## config.mk

```make
export PLATFORM = ihp-sg13g2
export DESIGN_NAME = draw_sequencer
export DESIGN_NICKNAME = d
export VERILOG_FILES = /design/src/rtl/draw_pkg.sv /design/src/rtl/raster_counter.sv /design/src/rtl/draw_sequencer.sv
export SDC_FILE = /design/constraint.sdc
export NUM_CORES = 1
export LEC_CHECK = 0
export ABC_CLOCK_PERIOD_IN_PS = 2200
export BUFFER_PORTS_ARGS = -buffer_cell sg13g2_buf_2
export CAP_MARGIN = 25
export CORE_MARGIN = 20
export CORE_UTILIZATION = 25
export CTS_CLUSTER_SIZE = 7
export DETAILED_ROUTE_END_ITERATION = 16
export GPL_ROUTABILITY_DRIVEN = 0
export PLACE_DENSITY_LB_ADDON = 0.05
export SLEW_MARGIN = 20
export SYNTH_ARGS = -nofsm -noshare
export SYNTH_HDL_FRONTEND = slang
export SYNTH_HIERARCHICAL = 1
export SYNTH_SLANG_ARGS = --single-unit
```

## constraint.sdc

```tcl
create_clock -name clk -period 2.2 [get_ports clk]
set_input_delay 0.11 -clock clk [delete_from_list [all_inputs] [get_ports clk]]
set_output_delay 0.11 -clock clk [all_outputs]
set_load 0.01 [all_outputs]
```

## src/rtl/draw_pkg.sv

```systemverilog
// Shared definitions for the draw sequencer: FSM state encoding, colour width,
// requester IDs, default screen geometry and the round-robin arbitration rule.
package draw_pkg;

  localparam int COLOUR_W     = 3;
  localparam int DEF_X_W      = 8;
  localparam int DEF_Y_W      = 7;
  localparam int DEF_SCREEN_W = 160;
  localparam int DEF_SCREEN_H = 120;

  typedef enum logic [1:0] {
    ST_IDLE  = 2'd0,
    ST_CLEAR = 2'd1,
    ST_DRAW  = 2'd2,
    ST_DONE  = 2'd3
  } state_t;

  typedef enum logic {
    REQ_CLR = 1'b0,
    REQ_SPR = 1'b1
  } req_id_t;

  // Winner among pending requesters; on contention the one not granted last wins.
  function automatic req_id_t arbitrate(input logic clr, input logic spr, input req_id_t last);
    req_id_t win;
    if (clr && spr) begin
      win = (last == REQ_CLR) ? REQ_SPR : REQ_CLR;
    end else if (clr) begin
      win = REQ_CLR;
    end else begin
      win = REQ_SPR;
    end
    return win;
  endfunction

endpackage

```

## src/rtl/raster_counter.sv

```systemverilog
// Nested raster offset counter: i runs 0..w-1 (inner), j runs 0..h-1 (outer).
// Extents are captured on load; last flags the final offset pair, or an empty
// (zero-width or zero-height) area so the scan terminates after one step.
module raster_counter #(
  parameter int X_W = 8,
  parameter int Y_W = 7
) (
  input  logic           clk,
  input  logic           reset,
  input  logic           load,
  input  logic           en,
  input  logic [X_W-1:0] w_in,
  input  logic [Y_W-1:0] h_in,
  output logic [X_W-1:0] i,
  output logic [Y_W-1:0] j,
  output logic           last,
  output logic           empty
);

  logic [X_W-1:0] i_q, w_q;
  logic [Y_W-1:0] j_q, h_q;
  logic           empty_q;
  logic           i_end, j_end;

  assign i_end = (i_q == w_q - 1'b1);
  assign j_end = (j_q == h_q - 1'b1);
  assign last  = empty_q | (i_end & j_end);
  assign empty = empty_q;
  assign i     = i_q;
  assign j     = j_q;

  // Capture extents on load, then step x first and wrap into the next row.
  always_ff @(posedge clk or negedge reset) begin
    if (!reset) begin
      i_q     <= '0;
      j_q     <= '0;
      w_q     <= '0;
      h_q     <= '0;
      empty_q <= 1'b0;
    end else if (load) begin
      i_q     <= '0;
      j_q     <= '0;
      w_q     <= w_in;
      h_q     <= h_in;
      empty_q <= (w_in == '0) || (h_in == '0);
    end else if (en) begin
      if (i_end) begin
        i_q <= '0;
        j_q <= j_q + 1'b1;
      end else begin
        i_q <= i_q + 1'b1;
      end
    end
  end

endmodule

```

## src/rtl/draw_sequencer.sv

```systemverilog
// Pixel draw sequencer: arbitrates a full-screen clear and a rectangle draw,
// then emits one pixel write per cycle in raster order.
// Build option: DRAW_CLIP_EN -- off-screen pixels are scanned with plot low
// instead of being written at coordinates truncated to the output width.
//
// state    | meaning
// ---------+-----------------------------------------------------------
// ST_IDLE  | waiting; the only state in which requests are sampled
// ST_CLEAR | scanning the whole screen with the latched clear colour
// ST_DRAW  | scanning the latched rectangle (one step if it is empty)
// ST_DONE  | one-cycle completion pulse, then back to ST_IDLE
module draw_sequencer
  import draw_pkg::*;
#(
  parameter int X_W      = DEF_X_W,
  parameter int Y_W      = DEF_Y_W,
  parameter int SCREEN_W = DEF_SCREEN_W,
  parameter int SCREEN_H = DEF_SCREEN_H
) (
  input  logic                clk,
  input  logic                reset,
  input  logic                clr_req,
  input  logic [COLOUR_W-1:0] clr_colour,
  input  logic                spr_req,
  input  logic [X_W-1:0]      spr_x,
  input  logic [Y_W-1:0]      spr_y,
  input  logic [X_W-1:0]      spr_w,
  input  logic [Y_W-1:0]      spr_h,
  input  logic [COLOUR_W-1:0] spr_colour,
  output logic                clr_gnt,
  output logic                spr_gnt,
  output logic                busy,
  output logic                done,
  output logic                plot,
  output logic [X_W-1:0]      x,
  output logic [Y_W-1:0]      y,
  output logic [COLOUR_W-1:0] colour
);

  state_t              state_q, state_d;
  req_id_t             last_gnt_q, winner;
  logic                first_q, accept, scan_en, on_screen;
  logic [X_W-1:0]      base_x_q, rc_i, load_w;
  logic [Y_W-1:0]      base_y_q, rc_j, load_h;
  logic [COLOUR_W-1:0] colour_q;
  logic                rc_last, rc_empty;
  logic [X_W:0]        x_sum;
  logic [Y_W:0]        y_sum;

  assign winner = arbitrate(clr_req, spr_req, last_gnt_q);
  assign load_w = (winner == REQ_CLR) ? X_W'(SCREEN_W) : spr_w;
  assign load_h = (winner == REQ_CLR) ? Y_W'(SCREEN_H) : spr_h;

  raster_counter #(
    .X_W (X_W),
    .Y_W (Y_W)
  ) u_raster (
    .clk   (clk),
    .reset (reset),
    .load  (accept),
    .en    (scan_en),
    .w_in  (load_w),
    .h_in  (load_h),
    .i     (rc_i),
    .j     (rc_j),
    .last  (rc_last),
    .empty (rc_empty)
  );

  // Sums carry one extra bit so an overflow past the screen edge is visible
  // to the clip test rather than silently wrapping first.
  assign x_sum = {1'b0, base_x_q} + {1'b0, rc_i};
  assign y_sum = {1'b0, base_y_q} + {1'b0, rc_j};
  assign x     = X_W'(x_sum);
  assign y     = Y_W'(y_sum);

`ifdef DRAW_CLIP_EN
  localparam logic [X_W:0] SCR_W_EXT = (X_W+1)'(SCREEN_W);
  localparam logic [Y_W:0] SCR_H_EXT = (Y_W+1)'(SCREEN_H);
  assign on_screen = (x_sum < SCR_W_EXT) && (y_sum < SCR_H_EXT);
`else
  assign on_screen = 1'b1;
`endif

  assign clr_gnt = first_q && (state_q == ST_CLEAR);
  assign spr_gnt = first_q && (state_q == ST_DRAW);
  assign colour  = colour_q;

  // State register.
  always_ff @(posedge clk or negedge reset) begin
    if (!reset) state_q <= ST_IDLE;
    else        state_q <= state_d;
  end

  // Operand capture at acceptance, first-cycle grant flag and round-robin history.
  always_ff @(posedge clk or negedge reset) begin
    if (!reset) begin
      first_q    <= 1'b0;
      last_gnt_q <= REQ_SPR;
      base_x_q   <= '0;
      base_y_q   <= '0;
      colour_q   <= '0;
    end else begin
      first_q <= accept;
      if (accept) begin
        last_gnt_q <= winner;
        if (winner == REQ_CLR) begin
          base_x_q <= '0;
          base_y_q <= '0;
          colour_q <= clr_colour;
        end else begin
          base_x_q <= spr_x;
          base_y_q <= spr_y;
          colour_q <= spr_colour;
        end
      end
    end
  end

  // Next-state and output decode.
  always_comb begin
    state_d = state_q;
    accept  = 1'b0;
    scan_en = 1'b0;
    plot    = 1'b0;
    busy    = 1'b0;
    done    = 1'b0;
    case (state_q)
      ST_IDLE: begin
        if (clr_req || spr_req) begin
          accept  = 1'b1;
          state_d = (winner == REQ_CLR) ? ST_CLEAR : ST_DRAW;
        end
      end
      ST_CLEAR, ST_DRAW: begin
        busy    = 1'b1;
        scan_en = 1'b1;
        plot    = !rc_empty && on_screen;
        if (rc_last) state_d = ST_DONE;
      end
      ST_DONE: begin
        busy    = 1'b1;
        done    = 1'b1;
        state_d = ST_IDLE;
      end
      default: state_d = ST_IDLE;
    endcase
  end

endmodule
```

==> Word level (Yosys, flattened, before mapping) <==
Index checks and enable logic that the tools add are counted.
{ "totals": {"ff_bits": 53, "latchBits": 0, "mem_bits_rw": 0, "mem_bits_ro": 0, "n_memories": 0} }
{ "op_classes": {"n_addsub": 6, "multipliers": 0, "n_div": 0, "magnitude_cmp": 0, "eq_ne": 7, "shift": 0, "mux": 24, "bitwise_logic": 2, "n_reduce_logical": 15} }
{ "op_table": {"columns": ["op", "count"], "rows": [
  ["$mux W8", 5],
  ["$mux W7", 5],
  ["$mux W1", 9],
  ["$add A8 B1 Y8 const B", 1],
  ["$add A8 B8 Y8", 1],
  ["$eq A8 B8 Y1", 1],
  ["$logic_not A8 Y1", 1],
  ["$sub A8 B1 Y8 const B", 1],
  ["$add A7 B1 Y7 const B", 1],
  ["$add A7 B7 Y7", 1],
  ["$eq A7 B7 Y1", 1],
  ["$logic_not A7 Y1", 1],
  ["$sub A7 B1 Y7 const B", 1],
  ["$mux W2", 3],
  ["$pmux W2 S3", 1],
  ["$eq A2 B2 Y1 const B", 2],
  ["$ne A2 B2 Y1 const B", 2],
  ["$reduce_and A2 Y1", 2],
  ["$reduce_bool A2 Y1", 2],
  ["$logic_and A1 B1 Y1", 3],
  ["$mux W3", 1],
  ["$reduce_or A3 Y1", 1],
  ["$eq A2 B1 Y1 const B", 1],
  ["$logic_not A2 Y1", 1],
  ["other kinds (5)", 6]
]} }

==> Logic depth before layout (Yosys ltp) <==
Gate-level depths: netlist of the first run.
{ "logic_depth": {"word_depth": 6, "ltp_mapped": 10, "ltp_nobuf": 9} }

==> By module <==
The synthesis of the first run kept the hierarchy.
{ "modules_own_cells": {"columns": ["module", "instances", "cells_each", "area_per_inst_um2", "seq_area_each_um2"], "rows": [
  ["raster_counter", 1, 210, 3454.4, 1518.7],
  ["draw_sequencer", 1, 207, 2882.4, 1077.8]
]} }

==> Worst setup path before layout of the first run <==
Ideal clock, no wire load.
{ "synth_timing": {"path_kind": "register to register", "start": "register u_raster.i_q[6], in the netlist u_raster/i[6]", "end": "register state_q[0]", "setup_time_ns": 0.116, "t_arrival_ns": 1.322, "required_time_ns": 2.084, "setup_slack_ns": 0.763, "stages_incl_launch_ff": 11, "period_less_slack_ns": 1.437, "cell_sequence": "dfrbpq_1 buf_1 nor2b_1 and4_1 nor3_2 or4_1 buf_4 o21ai_1 a22oi_1 nor2_1 or2_1"} }
{ "synth_between": {"elab_chain_cells": 5} }
{ "synth_lines": {"columns": ["item", "line_no", "rtl"], "rows": [
  ["start: declaration", "raster_counter.sv:20", "logic [X_W-1:0] i_q, w_q;"],
  ["start signal: assignment", "raster_counter.sv:51", "i_q <= i_q + 1'b1;"],
  ["$eq A8 B8 Y1", "raster_counter.sv:25", "assign i_end = (i_q == w_q - 1'b1);"],
  ["$and A1 B1 Y1", "raster_counter.sv:27", "assign last = empty_q | (i_end & j_end);"],
  ["$or A1 B1 Y1", "raster_counter.sv:27", null],
  ["via rc_last", "draw_sequencer.sv:46", "logic rc_last, rc_empty;"],
  ["$ne A2 B2 Y1 (no line)", null, null],
  ["$reduce_and A2 Y1 (no line)", null, null],
  ["end signal: assignment", "draw_sequencer.sv:92", "else state_q <= state_d;"],
  ["end: declaration", "draw_sequencer.sv:40", "state_t state_q, state_d;"]
]} }
The timed path passes the listed nets, and every way through them passes these cells.
A chain may end at the register's enable or synchronous reset.

==> Worst setup path in the final report of the first run <==
{ "layout_timing": {"start": "register u_raster.w_q[2]", "end": "register state_q[0]"} }
{ "layout_between": {"elab_chain_cells": 6} }
{ "layout_lines": {"columns": ["item", "line_no", "rtl"], "rows": [
  ["start: declaration", "raster_counter.sv:20", null],
  ["start signal: assignment", "raster_counter.sv:43", "w_q <= w_in;"],
  ["$sub A8 B1 Y8", "raster_counter.sv:25", null],
  ["$eq A8 B8 Y1", "raster_counter.sv:25", null],
  ["$and A1 B1 Y1", "raster_counter.sv:27", null],
  ["$or A1 B1 Y1", "raster_counter.sv:27", null],
  ["via rc_last", "draw_sequencer.sv:46", null],
  ["$ne A2 B2 Y1 (no line)", null, null],
  ["$reduce_and A2 Y1 (no line)", null, null]
]} }
The timed path passes the listed nets, and every way through them passes these cells.

==> results_dict.tcl, run 1 <==
set metrics [dict create \
    status "completed" \
    maxSlewHeadroom_pct 77.4 \
    synth_comb_area_leader "simple AND/OR/NAND/NOR gates" \
    endpoint_kind "flop" \
    synth_top_area_cell "dfrbpq_1" \
    fillers 1707 \
    syn_area_per_cell_um2 15.2 \
    synth_xor_area_share_pct 8.48 \
    cp_data_required_time_ps 2270 \
    synthMuxAreaShare_pct 4.61 \
    rsz0062_at_grt "no" \
    synth_seq_cells 53 \
    grt_use_total_pct 4.76 \
    drive_above_1_share_pct 16.1 \
    fin_nets 547 \
    drv_fanout 0 \
    routed_wl_um 13900 \
    worst_slew_pin_slew_ps 566 \
    fp-row-count 41 \
    clockBufferDepth 2 \
    layout_common_cells "buf_2, dfrbpq_1, buf_1, nor2_1, inv_1" \
    dieHeight_um 199 \
    antenna_found_initial 0 \
    ioPinCount 63 \
    syn-cell-area_um2 6340 \
    antennaDiodeCount 0 \
    synth_top_cells_by_area "dfrbpq_1, xnor2_1, mux2_1" \
    clkTransAtPathRegs_ps 30 \
    tns_ps 0 \
    dr.pass1.iters 4 \
    synth_nets 457 \
    yosys.area_share.simple_pct 27.0 \
    power_frac_seq_pct 49.5 \
    cts_sinks 53 \
    final-hold-violation-count 0 \
    postRouteAntennaNets 0 \
    hold_path.class "input port to flop" \
    p_comb_share_pct 37.0 \
    swShare_pct 32.0 \
    taps 0 \
    vias 3047 \
    leakage_uw 1.11 \
    crit_fanout 8 \
    min_period_ps 1680 \
    synth_top_cell_area_share_pct 41.0 \
    clockRootBuffer "buf_8" \
    synth-seq-area-share_pct 41.0 \
    final.period_utilization_pct 76.5 \
    grt_pass1_wl_um 21200 \
    cp.arrival_ps 1750 \
    finalSetupViolations 0 \
    dpl.hpwl_um 11100 \
    max_freq_mhz 594 \
    placed_cells 496 \
    vdd_drop_max_mv 6.74 \
    synth_compound_gate_area_share_pct 12.8 \
    grt_pass1_vias 3159 \
    clkPwrFrac_pct 13.5 \
    die_w_um 199 \
    instances_no_fill 508 \
    worstSetupPathType "flop to flop" \
    final.setup_skew_ps 3.46 \
    critPathLaunchType "flop" \
    switching_power_uw 1310 \
    insertion_delay_ps 180 \
    final_core_util_pct 29.1 \
    cts_repair_resize_count 0 \
    ys_warn_count 4 \
    final_common_cell "buf_2" \
    viasPerCell 6.00 \
    cts_setup_buffers 0 \
    powerDensity_nw_per_um2 574 \
    drc 0 \
    cts_max_level 3 \
    cts_hold_buf 0 \
    initial_core_util_pct 25.7 \
    synth_cells 417 \
    cts_inserted_buffers 9 \
    slew_violations 0 \
    die_area_um2 39700 \
    cap_violations 0 \
    grt_overflow 0 \
    p_int_uw 2790 \
    cts_tree "built" \
    core_region_area_um2 24600 \
    drtIter0Drc 129 \
    post_drt_wl_per_cell_um 27.4 \
    yosysUniqueCellTypes 35 \
    io_buffers 62 \
    grt_max_degree 9 \
    area_growth_pct 13.1 \
]
## power by group through the flow
stage	clock network (uW)	registers (uW)	logic [uW]
after global placement	0	2050	1540
after detailed placement	0	2050	1540
final	556	2030	1520
after CTS	581	2040	1550
after floorplan	0	1970	1150
after global routing	613	2070	1710
## worst max-delay path, stage by stage, from the launching register on
cell,delay [ps]
dfrbpq_1,220
nor4_2,290
xor2_1,190
a221oi_1,100
or4_1,330
o21ai_1,180
a22oi_1,110
nor2_1,70
or2_1,70
## layer usage
| layer | routed length, um | global-route usage, % |
|---|---|---|
| Metal3 | 5530 | 7.16 |
| Metal2 | 8350 | 12.5 |
| Metal5 | 0 | 0 |
| Metal4 | 35 | 0 |
## metrics by stage
step / hold WS, ps / power, uW / setup WS (ps) / cell area (um2)
floorplan: 207 / 3120 / 763 / 6340
global placement: 272 / 3590 / 559 / 6940
detailed placement: 278 / 3590 / 519 / 6940
CTS: 78.2 / 4170 / 446 / 7170
global route: 76.2 / 4390 / 313 / 7170
finish: 103 / 4110 / 517 / 7170
## layout make-up
cell class	instances	area [um2]	area share, %
Multi-Input combinational cell	316	3350	46.8
Timing Repair Buffer	99	835	11.6
Clock buffer	9	212	2.96
Sequential cell	53	2600	36.2
Clock inverter	3	16.3	0.228
Inverter	28	152	2.13
## logic make-up (layout without fill, tap and decap cells)
kind of cell	count (synthesis)	count (layout)
mux	16	16
simple gates	183	183
flops	53	53
buf+inv	48	139
compound gates	80	80
xor+xnor	37	37
## flip-flops by register name, indices dropped and copies added, names as in the netlist
signal	cells
base_x_q	8
base_y_q	7
colour	3
first_q	1
last_gnt_q	1
state_q	2
u_raster/empty	1
u_raster/h_q	7
u_raster/i	8
u_raster/j	7
u_raster/w_q	8
## cells in the mapped netlist
library cell and count:
a21o_1 3, a21oi_1 21, a21oi_2 1, a221oi_1 5, a22oi_1 24, and2_1 10
and3_1 2, and4_1 4, buf_1 11, buf_2 2, buf_4 3, buf_8 4
dfrbpq_1 53, inv_1 28, mux2_1 15, mux2_2 1, nand2_1 21, nand2_2 1
nand2b_1 8, nand3_1 17, nand3b_1 6, nand4_1 4, nor2_1 34, nor2_2 2
nor2b_1 26, nor3_1 10, nor3_2 2, nor4_1 15, nor4_2 2, o21ai_1 26
or2_1 14, or3_1 4, or4_1 1, xnor2_1 22, xor2_1 15
## worst paths after layout
kind                                             start                     endpoint  slack (ps)  cells after the start
min in group asynchronous                        reset       last_gnt_q$_DFFE_PN1P_         190                      1
max in group asynchronous                        reset  u_raster/h_q[0]$_DFFE_PN0P_        1430                      4
hold reg to reg                  colour[1]$_DFFE_PN0P_        colour[1]$_DFFE_PN0P_         280                      2
setup reg to reg           u_raster/w_q[2]$_DFFE_PN0P_       state_q[0]$_DFFE_PN0P_         520                      8
hold / removal                                spr_y[5]      base_y_q[5]$_DFFE_PN0P_         100                      3
setup / recovery           u_raster/w_q[2]$_DFFE_PN0P_       state_q[0]$_DFFE_PN0P_         520                      8
Power figures use the tool's default switching activity.
==> run 2, diff against run 1 <==
--- a/config.mk
+++ b/config.mk
@@ -5,7 +5,7 @@
 export SDC_FILE = /design/constraint.sdc
 export NUM_CORES = 1
 export LEC_CHECK = 0
-export ABC_CLOCK_PERIOD_IN_PS = 2200
+export ABC_CLOCK_PERIOD_IN_PS = 1600
 export BUFFER_PORTS_ARGS = -buffer_cell sg13g2_buf_2
 export CAP_MARGIN = 25
 export CORE_MARGIN = 20
==> constraint.sdc (replaced) <==
create_clock -name clk -period 1.6 [get_ports clk]
set_input_delay 0.08 -clock clk [delete_from_list [all_inputs] [get_ports clk]]
set_output_delay 0.08 -clock clk [all_outputs]
set_load 0.01 [all_outputs]
==> results_dict.tcl, run 2 (same netlist as run 1, synthesis figures left out) <==
set metrics [dict create \
    drive_above_1_share_pct 17.5 \
    cap_violations 0 \
    area_growth_pct 16.0 \
    powerDensity_nw_per_um2 780 \
    cts_max_level 3 \
    antennaDiodeCount 0 \
    drv_fanout 0 \
    core_region_area_um2 24600 \
    grt_overflow 0 \
    clkTransAtPathRegs_ps 30 \
    wl_metal3_um 5650 \
    final_core_util_pct 29.9 \
    status "completed" \
    rsz0062_at_grt "yes" \
    max_stage_delay_ps 240 \
    post_drt_wl_per_cell_um 26.6 \
    worstPathCellList "nor4_2 -> buf_2 -> buf_1 -> a221oi_1 -> nor3_2 -> or4_1 -> o21ai_1 -> a22oi_1 -> nor2_1 -> or2_1" \
    r2r_cells 10 \
    clockRootBuffer "buf_8" \
    dpl.hpwl_um 11200 \
    ioPinCount 63 \
    finalSetupViolations 0 \
    drc 0 \
    cp.arrival_ps 1570 \
    fillers 1705 \
    crit_fanout 6 \
    cts_inserted_buffers 9 \
    vias 3172 \
    final.setup_skew_ps 3.74 \
    cts_sinks 53 \
    whs_path_depth 3 \
    slew_violations 0 \
    die_area_um2 39700 \
    final_common_cell "buf_2" \
    cp_data_required_time_ps 1670 \
    clockBufferDepth 2 \
    routed_wl_um 14000 \
    final.period_utilization_pct 94.2 \
    dr.pass1.iters 4 \
    dieHeight_um 199 \
    grt_max_degree 9 \
    fp-row-count 41 \
    layout_common_cells "buf_2, dfrbpq_1, buf_1, nor2_1, inv_1" \
    endpoint_kind "flop" \
    insertion_delay_ps 180 \
    worst_slew_pin_slew_ps 339 \
    cts_tree "built" \
    wl_metal4_um 114 \
    cts_hold_buf 0 \
    grt_pass1_vias 3369 \
    metal2Wirelength_um 8230 \
    worstSetupPathType "flop to flop" \
    antenna_found_initial 0 \
    grt_pass1_wl_um 22000 \
    grt_use_total_pct 4.86 \
    max_freq_mhz 664 \
    hold_start "spr_y[6]" \
    critPathLaunchType "flop" \
    io_buffers 62 \
    crit_slowest_cell "or4_1" \
    die_w_um 199 \
    min_to "base_y_q[6]$_DFFE_PN0P_" \
    vdd_drop_max_mv 6.63 \
    leakage_uw 1.10 \
    reg2reg_to "state_q[0]$_DFFE_PN0P_" \
    hold_path.class "input port to flop" \
    fin_area_um2 7350 \
    fin_nets 566 \
    initial_core_util_pct 25.7 \
    drtIter0Drc 145 \
    rr_startpoint "u_raster/w_q[3]$_DFFE_PN0P_" \
    reg2reg_slack_ps 90 \
    postRouteAntennaNets 0 \
    maxSlewHeadroom_pct 86.5 \
    viasPerCell 6.02 \
    min_period_ps 1510 \
    taps 0 \
    place_area_um2 7050 \
    final-hold-violation-count 0 \
]
run 2: cell types whose count changed in the layout (fill, tap and decap cells not counted), sizes merged:
cell  previous run  this run
buf            108       127
run 2: final cells by class:
cell class,instances,area [um2],share of cell area (%)
clock buffer,9,212,2.89
inverter,28,152,2.07
multi-input combinational,316,3360,45.8
sequential,53,2600,35.4
clock inverter,3,16.3,0.222
timing repair buffer,118,1000,13.6
run 2: worst max-delay path, delay by kind of cell (launching register included):
family	cells	cell delay (ps)
AO/OA/AOI/OAI	3	460
flip-flops	1	220
buffers and inverters	2	180
AND/OR/NAND/NOR	5	520
run 2: worst max-delay path by stage:
stage               depth (start not counted)                        start  slack, ps                     end
finish                                     10  u_raster/w_q[3]$_DFFE_PN0P_         90  state_q[0]$_DFFE_PN0P_
global route                                8    u_raster/i[0]$_DFFE_PN0P_        -40                    x[7]
CTS                                         8    u_raster/i[1]$_DFFE_PN0P_         20                    x[7]
detailed placement                          8  u_raster/w_q[3]$_DFFE_PN0P_        -40  state_q[0]$_DFFE_PN0P_
global placement                            8  u_raster/w_q[3]$_DFFE_PN0P_         40  state_q[0]$_DFFE_PN0P_
floorplan                                  10    u_raster/i[6]$_DFFE_PN0P_        160  state_q[0]$_DFFE_PN0P_
run 2: where the power goes:
| group | switching [uW] | internal [uW] |
|---|---|---|
| combinational | 1140 | 1020 |
| clock | 352 | 420 |
| sequential | 335 | 2470 |
run 2: through the flow:
stage               power, uW  hold slack [ps]  setup WS (ps)  setup TNS (ps)  instances
floorplan                4290              177            163               0        417
global placement         4970              257           37.3               0        509
detailed placement       4980              260          -38.6           -38.6        509
CTS                      5800             57.0           17.0               0        524
global route             6150             55.4          -44.3           -74.1        527
finish                   5730             75.6           93.6               0        527
run 2: layer usage:
metal   track usage [%]  up-vias  share of wire [%]
Metal4                0        0               0.81
Metal1                -     1711                  -
Metal2             12.8     1427                 59
Metal5                0        -                  0
Metal3             7.23       34                 40
run 2: what timing repair did:
action,in CTS,in global routing
setup endpoints to repair,4,8
setup buffers,3,3
pin swaps,2,5
resized for setup,1,8
